File: src/rtl/vram_arbiter.sv
// vram_arbiter
//   Sequences the external VRAM bus and shares it between three requesters:
//   the PPU tile/map fetcher, the OAM DMA source reader and the CPU.
//   Fixed priority PPU > DMA > CPU. Each access takes ACCESS_CYCLES bus cycles.
//   While ppu_lock is high the CPU never reaches the bus. Its reads return 0xFF
//   and its writes are dropped, both acknowledged on the next cycle.
//
// Ports
//   clk, nreset6                       clock (rising edge), async active-low reset
//   ppu_lock                           PPU mode-3 lock, bars the CPU from the bus
//   ppu_req/addr -> ppu_ack/rvalid/rdata   PPU read channel
//   dma_req/addr -> dma_ack/rvalid/rdata   DMA read channel
//   cpu_req/we/addr/wdata -> cpu_ack/rvalid/rdata  CPU read/write channel
//   ma, md_out, md_in, md_oe           VRAM address, write data, read data, data drive
//   mcs_n, moe_n, mwr_n                active-low chip select, output enable, write strobe
//   busy                               high while an access is in progress
module vram_arbiter #(
  parameter int ADDR_W        = 13,
  parameter int DATA_W        = 8,
  parameter int ACCESS_CYCLES = 2
) (
  input  logic              clk,
  input  logic              nreset6,
  input  logic              ppu_lock,
  input  logic              ppu_req,
  input  logic [ADDR_W-1:0] ppu_addr,
  output logic              ppu_ack,
  output logic              ppu_rvalid,
  output logic [DATA_W-1:0] ppu_rdata,
  input  logic              dma_req,
  input  logic [ADDR_W-1:0] dma_addr,
  output logic              dma_ack,
  output logic              dma_rvalid,
  output logic [DATA_W-1:0] dma_rdata,
  input  logic              cpu_req,
  input  logic              cpu_we,
  input  logic [ADDR_W-1:0] cpu_addr,
  input  logic [DATA_W-1:0] cpu_wdata,
  output logic              cpu_ack,
  output logic              cpu_rvalid,
  output logic [DATA_W-1:0] cpu_rdata,
  output logic [ADDR_W-1:0] ma,
  output logic [DATA_W-1:0] md_out,
  input  logic [DATA_W-1:0] md_in,
  output logic              md_oe,
  output logic              mcs_n,
  output logic              moe_n,
  output logic              mwr_n,
  output logic              busy
);

  localparam int CNT_W = 2;
  localparam logic [CNT_W-1:0] CNT_LAST = CNT_W'(ACCESS_CYCLES - 1);
  // With a single-cycle access the write strobe is low from the grant onward.
  localparam logic WR_AT_GRANT = (ACCESS_CYCLES == 1);

  typedef enum logic {IDLE, ACCESS} state_t;
  typedef enum logic [1:0] {OWN_PPU, OWN_DMA, OWN_CPU} owner_t;

  state_t            state, state_d;
  owner_t            owner, owner_d;
  logic [CNT_W-1:0]  cnt, cnt_d;
  logic              acc_we, acc_we_d;

  logic [ADDR_W-1:0] ma_d;
  logic [DATA_W-1:0] md_out_d;
  logic              md_oe_d, mcs_n_d, moe_n_d, mwr_n_d, busy_d;
  logic              ppu_ack_d, dma_ack_d, cpu_ack_d;
  logic              ppu_rvalid_d, dma_rvalid_d, cpu_rvalid_d;
  logic [DATA_W-1:0] ppu_rdata_d, dma_rdata_d, cpu_rdata_d;

  logic cpu_elig, grant_point, any_elig, lockout;

  assign cpu_elig    = cpu_req && !ppu_lock;
  assign any_elig    = ppu_req || dma_req || cpu_elig;
  assign grant_point = (state == IDLE) || (cnt == '0);
  // Locked-out CPU requests bypass the FSM entirely; !cpu_ack stops a held
  // request from being answered twice in a row.
  assign lockout     = cpu_req && ppu_lock && !cpu_ack;

  always_comb begin
    state_d      = state;
    owner_d      = owner;
    cnt_d        = cnt;
    acc_we_d     = acc_we;
    ma_d         = ma;
    md_out_d     = md_out;
    md_oe_d      = md_oe;
    mcs_n_d      = mcs_n;
    moe_n_d      = moe_n;
    mwr_n_d      = mwr_n;
    busy_d       = busy;
    ppu_ack_d    = 1'b0;
    dma_ack_d    = 1'b0;
    cpu_ack_d    = 1'b0;
    ppu_rvalid_d = 1'b0;
    dma_rvalid_d = 1'b0;
    cpu_rvalid_d = 1'b0;
    ppu_rdata_d  = ppu_rdata;
    dma_rdata_d  = dma_rdata;
    cpu_rdata_d  = cpu_rdata;

    if (state == ACCESS) begin
      if (cnt != '0) begin
        cnt_d   = cnt - 1'b1;
        // Strobe is registered, so assert it on the edge entering cnt==0.
        mwr_n_d = !(acc_we && (cnt == CNT_W'(1)));
      end else begin
        if (!acc_we) begin
          case (owner)
            OWN_PPU: begin ppu_rdata_d = md_in; ppu_rvalid_d = 1'b1; end
            OWN_DMA: begin dma_rdata_d = md_in; dma_rvalid_d = 1'b1; end
            default: begin cpu_rdata_d = md_in; cpu_rvalid_d = 1'b1; end
          endcase
        end
        state_d = IDLE;
        md_oe_d = 1'b0;
        mcs_n_d = 1'b1;
        moe_n_d = 1'b1;
        mwr_n_d = 1'b1;
        busy_d  = 1'b0;
      end
    end

    // A grant here overrides the return to IDLE, giving back-to-back accesses.
    if (grant_point && any_elig) begin
      state_d = ACCESS;
      cnt_d   = CNT_LAST;
      if (ppu_req) begin
        owner_d   = OWN_PPU;
        acc_we_d  = 1'b0;
        ma_d      = ppu_addr;
        ppu_ack_d = 1'b1;
      end else if (dma_req) begin
        owner_d   = OWN_DMA;
        acc_we_d  = 1'b0;
        ma_d      = dma_addr;
        dma_ack_d = 1'b1;
      end else begin
        owner_d   = OWN_CPU;
        acc_we_d  = cpu_we;
        ma_d      = cpu_addr;
        cpu_ack_d = 1'b1;
        if (cpu_we) md_out_d = cpu_wdata;
      end
      md_oe_d = acc_we_d;
      mcs_n_d = 1'b0;
      moe_n_d = acc_we_d;
      mwr_n_d = !(acc_we_d && WR_AT_GRANT);
      busy_d  = 1'b1;
    end

    if (lockout) begin
      cpu_ack_d = 1'b1;
      if (!cpu_we) begin
        cpu_rvalid_d = 1'b1;
        cpu_rdata_d  = {DATA_W{1'b1}};
      end
    end
  end

  always_ff @(posedge clk or negedge nreset6) begin
    if (!nreset6) begin
      state      <= IDLE;
      owner      <= OWN_PPU;
      cnt        <= '0;
      acc_we     <= 1'b0;
      ma         <= '0;
      md_out     <= '0;
      md_oe      <= 1'b0;
      mcs_n      <= 1'b1;
      moe_n      <= 1'b1;
      mwr_n      <= 1'b1;
      busy       <= 1'b0;
      ppu_ack    <= 1'b0;
      dma_ack    <= 1'b0;
      cpu_ack    <= 1'b0;
      ppu_rvalid <= 1'b0;
      dma_rvalid <= 1'b0;
      cpu_rvalid <= 1'b0;
      ppu_rdata  <= '0;
      dma_rdata  <= '0;
      cpu_rdata  <= '0;
    end else begin
      state      <= state_d;
      owner      <= owner_d;
      cnt        <= cnt_d;
      acc_we     <= acc_we_d;
      ma         <= ma_d;
      md_out     <= md_out_d;
      md_oe      <= md_oe_d;
      mcs_n      <= mcs_n_d;
      moe_n      <= moe_n_d;
      mwr_n      <= mwr_n_d;
      busy       <= busy_d;
      ppu_ack    <= ppu_ack_d;
      dma_ack    <= dma_ack_d;
      cpu_ack    <= cpu_ack_d;
      ppu_rvalid <= ppu_rvalid_d;
      dma_rvalid <= dma_rvalid_d;
      cpu_rvalid <= cpu_rvalid_d;
      ppu_rdata  <= ppu_rdata_d;
      dma_rdata  <= dma_rdata_d;
      cpu_rdata  <= cpu_rdata_d;
    end
  end

endmodule

File: config.mk
export PLATFORM = asap7
export DESIGN_NAME = vram_arbiter
export DESIGN_NICKNAME = d
export VERILOG_FILES = /design/src/rtl/vram_arbiter.sv
export SDC_FILE = /design/constraint.sdc
export NUM_CORES = 1
export LEC_CHECK = 0
export ABC_CLOCK_PERIOD_IN_PS = 690
export BUFFER_PORTS_ARGS = -buffer_cell BUFx4_ASAP7_75t_R
export CAP_MARGIN = 40
export CORE_ASPECT_RATIO = 0.6
export CORE_MARGIN = 2
export CORE_UTILIZATION = 40
export CORNER = WC
export CTS_CLUSTER_SIZE = 10
export DETAILED_ROUTE_END_ITERATION = 8
export GPL_TIMING_DRIVEN = 0
export PLACE_DENSITY = 0.75
export SLEW_MARGIN = 15
export SYNTH_ARGS = -nofsm -noshare
export SYNTH_HDL_FRONTEND = slang
export SYNTH_SLANG_ARGS = --single-unit
export TNS_END_PERCENT = 100
File: constraint.sdc
# times in ps, capacitances in fF
create_clock -name clk -period 690 [get_ports clk]
set_input_delay 34.5 -clock clk [delete_from_list [all_inputs] [get_ports clk]]
set_output_delay 34.5 -clock clk [all_outputs]
set_load 2 [all_outputs]
-- Yosys cells after proc, flatten, opt, wreduce, memory -nomap -nowiden
Cells that the tools add are included.
- flip-flop bits (word level): 62
- input bits: 62
- word-level logic and storage cells: 103
- add/subtract/negate cells: 1
- eq/ne operators: 3
- multiplexer cells: 52
- bitwise gates (word level): 5
- reduce and logical (&&, ||, !) cells: 22
- operators with widths (cell ; count):
    two-way mux 8 bit ; 6
    two-way mux 1 bit ; 39
    two-way mux 13 bit ; 2
    AND reduction 4 bit ; 3
    two-way mux 2 bit ; 5
    nonzero test 2 bit ; 3
    logical AND 1 bit ; 5
    NOT 1 bit ; 5
    == test 2 x 1 -> 1 bit, second input constant ; 2
    logical NOT 2 bit ; 2
    AND reduction 2 bit ; 2
    logical NOT 1 bit ; 3
    logical OR 1 bit ; 3
    inequality test 2 x 1 -> 1 bit, second input constant ; 1
    OR reduction 2 bit ; 1
    subtractor 2 x 1 -> 2 bit, second input constant ; 1

-- Longest topological paths before layout
Gate-level depths: netlist (run 1).
- depth after elaboration: 8
- gate-level depth with buffers: 6
- gate-level depth less buffers: 4

-- Worst setup path before layout (run 1)
OpenSTA, ideal clock, no wires.
- path type: register to register
- from: register cnt[1]
- to: register md_out[6]
- arrival time: 327.0 ps
- path slack: 329.0 ps
- stages on the path, launching flop included: 7
- path buffers: 2
- cells stage by stage: DFFASRHQNx1 -> AOI21x1 -> OR5x1 -> BUFx6f -> BUFx12f -> NAND2x2 -> OA21x2
- longest elaborated chain between the ends: 4
- RTL lines (item ; RTL line ; source):
    start, declared ; 62 ; logic [CNT_W-1:0] cnt, cnt_d;
    start signal, assigned ; 187 ; cnt <= cnt_d;
    logical NOT 2 bit ; 76 ; assign grant_point = (state == IDLE) || (cnt == '0);
    logical OR 1 bit ; 76 ;
    logical AND 1 bit ; 126 ; if (grant_point && any_elig) begin
    AND reduction 4 bit (no source line) ; - ;
    end signal, assigned ; 190 ; md_out <= md_out_d;
    end, declared ; 43 ; output logic [DATA_W-1:0] md_out,
Every way passes these cells.
A chain may end at the register's enable or synchronous reset.

-- Worst setup path in the final report (run 1)
- from: register cnt[1]
- to: register cpu_rdata[5]
- longest elaborated chain between the ends: 5
- RTL lines (item ; RTL line ; source):
    nonzero test 2 bit * ; 104 ; if (cnt != '0) begin
    two-way mux 8 bit * ; 104 ;
    two-way mux 8 bit * ; 103 ; if (state == ACCESS) begin
    two-way mux 8 bit ; 155 ; if (!cpu_we) begin
    two-way mux 8 bit * ; 153 ; if (lockout) begin
    named net cpu_rdata_d[5] ; 70 ; logic [DATA_W-1:0] ppu_rdata_d, dma_rdata_d, cpu_rdata_d;
    end signal, assigned ; 204 ; cpu_rdata <= cpu_rdata_d;
    end, declared ; 41 ; output logic [DATA_W-1:0] cpu_rdata,
The timed path passes the listed nets; every way through them passes the cells marked *.

==> results.yml, run 1 <==
drt:
  wl_m4_um: 212
  top_layer: "M5"
  dr_wl_m3_um: 447
  ant_nets: 0
  vias: 3516
  wl_m2_um: 447
  dr.pass1.iters: 3
  initialDrtViolationCount: 60
  viasPerCell: 5.909
  wl_per_cell_um: 1.936
  drc: 0
  totalWireLength_um: 1152
floorplanning:
  num_rows: 29
  die_h_um: 12.23
  fp.dieArea_sq_um: 216.6
  core_area_sq_um: 106.6
  start_util_pct: 42.35
  ios: 118
  die_x_um: 17.71
critical_path:
  cpLargestDelayFamily: "simple AND/OR/NAND/NOR gates"
  cp-end-kind: "register"
  slowest_stage: "DFFASRHQNx1"
  cp-start-kind: "register"
  reg2reg_depth: 5
  critical_path_class: "register to register"
  crit_required_ps: 750
  crit_chain: "NAND2x1 > OR4x1 > BUFx6f > NAND2x1 > AO21x1"
  path_max_fanout: 10
  regToRegEndpoint: "cpu_rdata[5]"
  r2r_setup_slack_ps: 296
  cp.depth: 5
  cp_common_cell: "NAND2x1"
  critPathMaxStageDelay_ps: 120
  arrival_ps: 454
  path_buf_inv: 1
  r2r-start: "cnt[1]"
placed_design:
  hpwl_um: 924.5
  gp_congestion: 0.5546
  io_buffer_count: 117
  placedInstanceArea_sq_um: 61.43
status:
  status: "finished, final reports clean"
power_and_ir_drop:
  p_sw_mw: 0.1426
  powerDensity_mw_per_mm2: 6649
  irDropWorstVdd_v: 0.001609
  p_sw_share_pct: 33.15
  seqPwrFrac_pct: 35.1
  power_leakage_nw: 675.1
  finalPower_mw: 0.4300
  p_comb_share_pct: 49.7
  clkPwrFrac_pct: 15.2
  p_int_mw: 0.2868
sta:
  fmax_mhz: 2541
  tightest_slew_ps: 229.3
  finalCritPeriodShare_pct: 57.03
  fin_setup_tns_ps: 0
  slew-limit-headroom_pct: 28.35
  finalSetupViolCount: 0
  hold_violations: 0
  timing.hold.ws_ps: 10.57
  slew_violations: 0
  finalClockSkew_ps: 4.820
  fin_crit_ps: 393.5
  rsz0062_at_grt: "no"
clock_tree:
  clk_pin_slew_ps: 31
  htreeDepth: 3
  cts_made_buffers: 9
  clock_tree.buffer_depth: 2
  cts_tree: "done"
  cts-root-buf: "BUFx4"
  numClockSinks: 62
  clkLatencyLatePin_ps: 88
global_route:
  grt_pass1_wl_um: 1812
  globalRoute.totalOverflow: 0
  grt_pass1_vias: 3402
  grt_usage_pct: 6.593
  grt_max_degree: 63
final_layout:
  drive_above_1_share_pct: 45.44
  num_antenna_cells: 0
  regArea_sq_um: 23.50
  fin_nets: 594
  area_growth_syn_to_layout_pct: 43.33
  fillers: 559
  final_common_cell: "BUFx4"
  final_cell_mix: "BUFx4, INVx1, DFFASRHQNx1, TIEHIx1, AO21x1"
  fin_area_sq_um: 64.68
  multi_input_area_sq_um: 16.55
yosys:
  synth_top_area_share_pct: 52.08
  synthCells: 324
  ys_warn_count: 1
  avgSynthCellArea_sq_um: 0.1393
  ys_top_cells_by_area: "DFFASRHQNx1, INVx1, AO21x1"
  synth_cell_type_count: 26
  yosysTopAreaCell: "DFFASRHQNx1"
  netlist_area_sq_um: 45.13
  synth_seq_cells: 62
  seq_area_frac_synth_pct: 52.08
hold_path:
  hold_class: "input port to asynchronous set/reset pin"
run:
  maxCapViolations: 0
[worst max path at each step]
stage            from            to  slack (ps)
3_5_place_dp   cnt[1]  cpu_rdata[5]         306
6_report       cnt[1]  cpu_rdata[5]         296
4_1_cts        cnt[1]  cpu_rdata[5]         299
3_3_place_gp   cnt[1]     md_out[6]         307
2_1_floorplan  cnt[1]     md_out[6]         329
5_1_grt        cnt[1]  cpu_rdata[5]         287
[worst reg2reg max path, stage by stage (launching register included)]
cell and delay (ps):
DFFASRHQNx1 120, NAND2x1 35, OR4x1 100, BUFx6f 56, NAND2x1 22, AO21x1 32
[sequential cells by signal (all words and copies together) (netlist names), 2 cells and up]
name and flops:
cnt 2, cpu_rdata 8, dma_rdata 8, ma 13
md_out 8, owner 2, ppu_rdata 8
[kinds of logic (layout without fill, tap and decap cells)]
kind of cell / Yosys count / count (layout) / share of synthesized area, %
buffers and inverters: 93 / 245 / 11.15
AO/OA/AOI/OAI: 87 / 87 / 20.45
AND/OR/NAND/NOR: 81 / 81 / 16.22
flip-flops: 62 / 62 / 52.08
other: 1 / 62 / 0.09693
[metrics by stage]
stage	cells	utilization [%]	setup slack, ps
5_1_grt	595	60.70	286.8
3_3_place_gp	560	57.65	307.4
3_5_place_dp	560	57.65	305.8
4_1_cts	595	60.70	299.3
6_report	595	60.70	296.5
2_1_floorplan	385	-	329.0
[power groups by stage]
stage	Sequential, mW	Clock, mW	Combinational, mW
after global routing	0.153	0.0690	0.226
after CTS	0.151	0.0660	0.217
final	0.151	0.0653	0.214
after floorplan	0.151	0	0.133
after detailed placement	0.153	0	0.214
after global placement	0.153	0	0.212
[synth_stat cells]
cell type     n
AOI22x1       1
OA211x2      18
OA21x2       17
TIEHIx1       1
AO21x1       33
BUFx12f       1
BUFx2        10
NAND2x1      29
BUFx6f        3
AOI21x1      10
BUFx3         2
AND4x1        1
AND3x1        2
OR2x2        13
NOR2x1       11
DFFASRHQNx1  62
AO222x2       4
INVx3         2
AO32x1        1
OR5x1         3
OA33x2        1
NAND2x2       2
OR4x1         1
INVx1        75
AND2x2       19
OAI21x1       2
[metal layers]
| metal | vias up | global-route usage [%] |
|---|---|---|
| M7 | - | 0 |
| M2 | 1833 | 13.99 |
| M4 | 51 | 6.244 |
| M6 | 0 | 0 |
| M3 | 259 | 10.74 |
| M5 | 0 | 1.813 |
| M1 | 1373 | - |
[final cells by class]
class	instances	area share [%]
well taps	58	2.615
inverters	77	5.298
multi-input cells	168	25.59
repair buffers	136	20.60
clock buffers	14	2.660
clock inverters	2	0.2254
tie cells	62	4.193
plain buffers	16	2.480
flip-flops and latches	62	36.34
[timing repair]
action	CTS	global route
setup buffers	0	0
hold buffers	19	0
hold endpoints to repair	84	0
gates resized for setup	0	0
No activity file was read; power rests on OpenSTA's default activity.
==> inputs of run 2 (changes only) <==
--- a/config.mk
+++ b/config.mk
@@ -5,7 +5,8 @@
 export SDC_FILE = /design/constraint.sdc
 export NUM_CORES = 1
 export LEC_CHECK = 0
-export ABC_CLOCK_PERIOD_IN_PS = 690
+export ABC_AREA = 1
+export ABC_CLOCK_PERIOD_IN_PS = 330
 export BUFFER_PORTS_ARGS = -buffer_cell BUFx4_ASAP7_75t_R
 export CAP_MARGIN = 40
 export CORE_ASPECT_RATIO = 0.6
@@ -15,7 +16,7 @@
 export CTS_CLUSTER_SIZE = 10
 export DETAILED_ROUTE_END_ITERATION = 8
 export GPL_TIMING_DRIVEN = 0
-export PLACE_DENSITY = 0.75
+export PLACE_DENSITY = 0.77
 export SLEW_MARGIN = 15
 export SYNTH_ARGS = -nofsm -noshare
 export SYNTH_HDL_FRONTEND = slang
==> constraint.sdc (replaced) <==
# times in ps, capacitances in fF
create_clock -name clk -period 330 [get_ports clk]
set_input_delay 16.5 -clock clk [delete_from_list [all_inputs] [get_ports clk]]
set_output_delay 16.5 -clock clk [all_outputs]
set_load 2 [all_outputs]
==> results.yml, run 2 <==
sta:
  rsz0062_at_grt: "yes"
  timing.hold.ws_ps: 5.800
  setup_slack_ps: -27.33
  fmax_mhz: 2799
  finalCritPeriodShare_pct: 108.3
  finalSetupViolCount: 28
  fin_crit_ps: 357.3
  tightest_slew_ps: 201.2
  slew-limit-headroom_pct: 37.13
  slew_violations: 0
  hold_violations: 0
  finalClockSkew_ps: 5.918
yosys:
  synth_seq_cells: 62
  ys_warn_count: 1
  synthArstFlopShare_pct: 100.0
  synth_cell_type_count: 28
  synthFlopType: "DFFASRHQNx1"
  synthCells: 352
  netlist_area_sq_um: 49.88
  yosysTopAreaCell: "DFFASRHQNx1"
  synth_top_area_share_pct: 47.12
  ys_top_cells_by_area: "DFFASRHQNx1, OAI21x1, INVx1"
  avgSynthCellArea_sq_um: 0.1417
  yosysMostFrequentCell: "INVx1"
  synth_common_cells: "INVx1, DFFASRHQNx1, OAI21x1, AOI21x1, NOR2x1"
  seq_area_frac_synth_pct: 47.12
floorplanning:
  die_h_um: 12.65
  die_x_um: 18.42
  fp.dieArea_sq_um: 233.0
  core_area_sq_um: 120.2
  num_rows: 31
  start_util_pct: 41.49
  ios: 118
global_route:
  grt_max_degree: 35
  grt_pass1_vias: 4181
  grt_usage_pct: 7.092
  grt_pass1_wl_um: 2119
  globalRoute.totalOverflow: 0
critical_path:
  path_max_fanout: 9
  cp-end-kind: "register"
  arrival_ps: 417
  crit_required_ps: 389
  critical_path_class: "register to register"
  cp-start-kind: "register"
final_layout:
  num_antenna_cells: 0
  final_common_cell: "BUFx4"
  largest_reg_flops: 13
  top_register: "ma"
  final_cell_mix: "BUFx4, BUFx2, INVx1"
  fin_nets: 703
  area_growth_syn_to_layout_pct: 56.33
  drive_above_1_share_pct: 45.27
placed_design:
  gp_congestion: 0.5684
  io_buffer_count: 116
  hpwl_um: 1001
  dp_slack_ps: -91.96
drt:
  dr_wl_m3_um: 626
  vias: 4213
  totalWireLength_um: 1364
  ant_nets: 0
  wl_m2_um: 467
  viasPerCell: 5.959
  initialDrtViolationCount: 48
  wl_per_cell_um: 1.929
  dr.pass1.iters: 4
  drc: 0
  wl_m4_um: 159
clock_tree:
  numClockSinks: 62
  cts_tree: "done"
  clk_pin_slew_ps: 33
  htreeDepth: 3
  clock_tree.buffer_depth: 2
  cts_made_buffers: 9
  cts-root-buf: "BUFx4"
  clkLatencyLatePin_ps: 90
power_and_ir_drop:
  irDropWorstVdd_v: 0.003998
  power_leakage_nw: 836.5
  finalPower_mw: 1.046
  powerDensity_mw_per_mm2: 13410
run:
  maxCapViolations: 0
status:
  violations: "negative setup slack"
  status: "finished with violations"
hold_path:
  hold_class: "input port to register"
[run 2: cell types whose count changed after synthesis, sizes merged, moves of 4 or more]
cell   before  now
AND2       19   15
AND3        2   11
AO21       33    9
AO222       4    0
AOI21      10   27
INV        77   85
NAND2      31   23
NAND3       0   18
NOR2       11   25
OA21       17    2
OA211      18    0
OAI21       2   55
OR2        13    1
[run 2: power breakdown]
group	internal (mW)	leakage, nW	switching (mW)
logic	0.293	662	0.312
registers	0.282	149	0.0379
clock network	0.0538	25.5	0.0660
total	0.629	836	0.416
[run 2: logic make-up (layout without fill, tap and decap cells)]
logic type | Yosys count | count (layout) | share of synthesized area, %
DFF | 62 | 62 | 47.12
AOI/OAI and AO/OA | 93 | 93 | 21.16
other | 1 | 62 | 0.08769
buffers and inverters | 99 | 330 | 11.08
and+or+nand+nor | 97 | 98 | 20.55
[run 2: final timing paths]
path | slack [ps] | depth (start not counted) | to | startpoint
max | -27 | 6 | ma[9] | state
min | 6 | 4 | cpu_ack | ppu_lock
max reg2reg | -27 | 6 | ma[9] | state
min reg2reg | 82 | 1 | cpu_rdata[5] | cpu_rdata[5]
max in group asynchronous | 147 | 5 | dma_rdata[2] | nreset6
min in group asynchronous | 13 | 4 | cpu_rdata[4] | nreset6
[run 2: repair_timing]
| item | in CTS | in global routing |
|---|---|---|
| endpoints found under the setup margin | 55 | 55 |
| resized for setup | 25 | 14 |
| hold buffers | 71 | 0 |
| hold endpoints to repair | 108 | 0 |
| cloned | 3 | 1 |
| setup buffers | 22 | 7 |
| pin swaps | 6 | 8 |
[run 2: routing by layer]
metal | global-route usage (%) | vias up
M1 | - | 1597
M2 | 14.35 | 2223
M3 | 13.52 | 275
M4 | 3.743 | 114
M5 | 3.320 | 4
M6 | 0 | 0
M7 | 0 | -
[run 2: layout make-up]
class / instances / area [sq um]
plain buffers: 12 / 1.720
clock buffers: 10 / 1.123
clock inverters: 5 / 0.4082
fillers: 615 / 42.25
inverters: 85 / 3.922
multi-input cells: 191 / 22.38
flip-flops and latches: 62 / 23.50
well taps: 62 / 1.808
tie cells: 62 / 2.712
repair buffers: 218 / 20.40
[run 2: critical path: stages (launching register included)]
cell and delay, ps:
DFFASRHQNx1 111, AOI21x1 40, BUFx3 38, AOI21x1 30, BUFx6f 53, BUFx6f 35, AOI21x1 17
[run 2: per-stage QoR]
stage                     instances  instance area, sq um  TNS, ps  utilization (%)
after floorplan                 413                 53.44    -1262                -
after global placement          591                 67.08    -2622            55.80
after detailed placement        591                 67.08    -2734            55.80
after CTS                       702                 76.78   -447.7            63.86
after global routing            707                 77.97   -836.0            64.86
final                           707                 77.97   -451.6            64.86
==> inputs of run 3 (changes only) <==
--- a/config.mk
+++ b/config.mk
@@ -17,6 +17,7 @@
 export DETAILED_ROUTE_END_ITERATION = 8
 export GPL_TIMING_DRIVEN = 0
 export PLACE_DENSITY = 0.77
+export RECOVER_POWER = 100
 export SLEW_MARGIN = 15
 export SYNTH_ARGS = -nofsm -noshare
 export SYNTH_HDL_FRONTEND = slang
==> results.yml, run 3 (synthesis gave the netlist of run 2 again) <==
critical_path:
  critical_path_class: "register to register"
  cp-end-kind: "register"
  cp-start-kind: "register"
  r2r_setup_slack_ps: -27
  arrival_ps: 417
  path_max_fanout: 9
  crit_required_ps: 389
floorplanning:
  fp.dieArea_sq_um: 233.0
  die_x_um: 18.42
  ios: 118
  start_util_pct: 41.49
  die_h_um: 12.65
  num_rows: 31
  core_area_sq_um: 120.2
clock_tree:
  clk_pin_slew_ps: 33
  clock_tree.buffer_depth: 2
  cts_tree: "done"
  htreeDepth: 3
  cts_made_buffers: 9
  clkLatencyLatePin_ps: 90
  numClockSinks: 62
  cts-root-buf: "BUFx4"
final_layout:
  stdcell_count: 707
  area_growth_syn_to_layout_pct: 56.27
  drive_above_1_share_pct: 45.27
  regArea_sq_um: 23.50
  num_antenna_cells: 0
  top_register: "ma"
  final_cell_mix: "BUFx4, BUFx2, INVx1"
  fillers: 614
  multi_input_area_sq_um: 22.38
  fin_nets: 703
  final_common_cell: "BUFx4"
  largest_reg_flops: 13
sta:
  slew_violations: 0
  rsz0062_at_grt: "yes"
  hold_violations: 0
  finalSetupViolCount: 28
  setup_slack_ps: -27.33
  slew-limit-headroom_pct: 24.17
  timing.hold.ws_ps: 5.800
  finalCritPeriodShare_pct: 108.3
  tightest_slew_ps: 242.7
  finalClockSkew_ps: 5.913
  fin_crit_ps: 357.3
  fmax_mhz: 2799
global_route:
  grt_usage_pct: 7.092
  grt_pass1_vias: 4181
  globalRoute.totalOverflow: 0
  grt_max_degree: 35
  grt_pass1_wl_um: 2119
placed_design:
  hpwl_um: 1001
  dp.cells: 591
  gp_congestion: 0.5684
  io_buffer_count: 116
drt:
  dr.pass1.iters: 4
  wl_m4_um: 159
  viasPerCell: 5.963
  initialDrtViolationCount: 48
  vias: 4216
  dr_wl_m3_um: 626
  wl_per_cell_um: 1.929
  totalWireLength_um: 1364
  wl_m2_um: 467
  ant_nets: 0
  drc: 0
power_and_ir_drop:
  power_leakage_nw: 835.8
  irDropWorstVdd_v: 0.003999
  powerDensity_mw_per_mm2: 13410
  finalPower_mw: 1.046
status:
  violations: "negative setup slack"
  status: "finished with violations"
run:
  maxCapViolations: 0
hold_path:
  hold_class: "input port to register"
[run 3: cell types whose count changed in the layout (fill, tap and decap cells not counted)]
cell | previous run | this run
BUFx2 | 87 | 88
BUFx4 | 125 | 124
[run 3: critical path, stage by stage (launching register included)]
cell	delay (ps)
DFFASRHQNx1	111
AOI21x1	40
BUFx3	38
AOI21x1	30
BUFx6f	53
BUFx6f	35
AOI21x1	17
[run 3: timing repair]
action	CTS	global route
pin swaps	6	8
setup buffers	22	7
hold buffers	71	0
cloned	3	1
endpoints found under the hold margin	108	0
endpoints found under the setup margin	55	55
resized for setup	25	14
[run 3: worst paths after layout]
path,end,startpoint,cells after the start
hold reg to reg,cpu_rdata[5],cpu_rdata[5],1
max in group asynchronous,dma_rdata[2],nreset6,5
setup / recovery,ma[9],state,6
hold / removal,cpu_ack,ppu_lock,4
setup reg to reg,ma[9],state,6
min in group asynchronous,cpu_rdata[4],nreset6,4
[run 3: power by group]
group | total (mW) | internal [mW] | leakage [nW] | switching (mW)
Clock | 0.120 | 0.0538 | 25.5 | 0.0660
Combinational | 0.606 | 0.293 | 661 | 0.312
Sequential | 0.320 | 0.282 | 149 | 0.0379
Total | 1.05 | 0.629 | 836 | 0.416
[run 3: through the flow]
step	cell area (sq um)	worst slack, ps	setup TNS [ps]	util (%)
finish	77.94	-27.33	-451.6	64.83
detailed placement	67.08	-91.96	-2734	55.80
global placement	67.08	-90.29	-2622	55.80
CTS	76.78	-26.72	-447.7	63.86
floorplan	53.44	-59.16	-1262	-
global route	77.94	-38.29	-836.0	64.83
[run 3: area by class of cell]
type	instances	area share, %
Buffer	12	2.207
Inverter	85	5.032
Multi-Input combinational cell	191	28.71
Sequential cell	62	30.15
Timing Repair Buffer	218	26.13
Tie cell	62	3.479
Clock buffer	10	1.440
Tap cell	62	2.319
Clock inverter	5	0.5238
[run 3: metal layers]
metal,global-route usage (%),vias to the layer above,share of wire (%)
M7,0,-,0
M6,0,0,0
M5,3.320,4,8.1
M4,3.743,114,12
M3,13.52,275,46
M2,14.35,2226,34
M1,-,1597,-
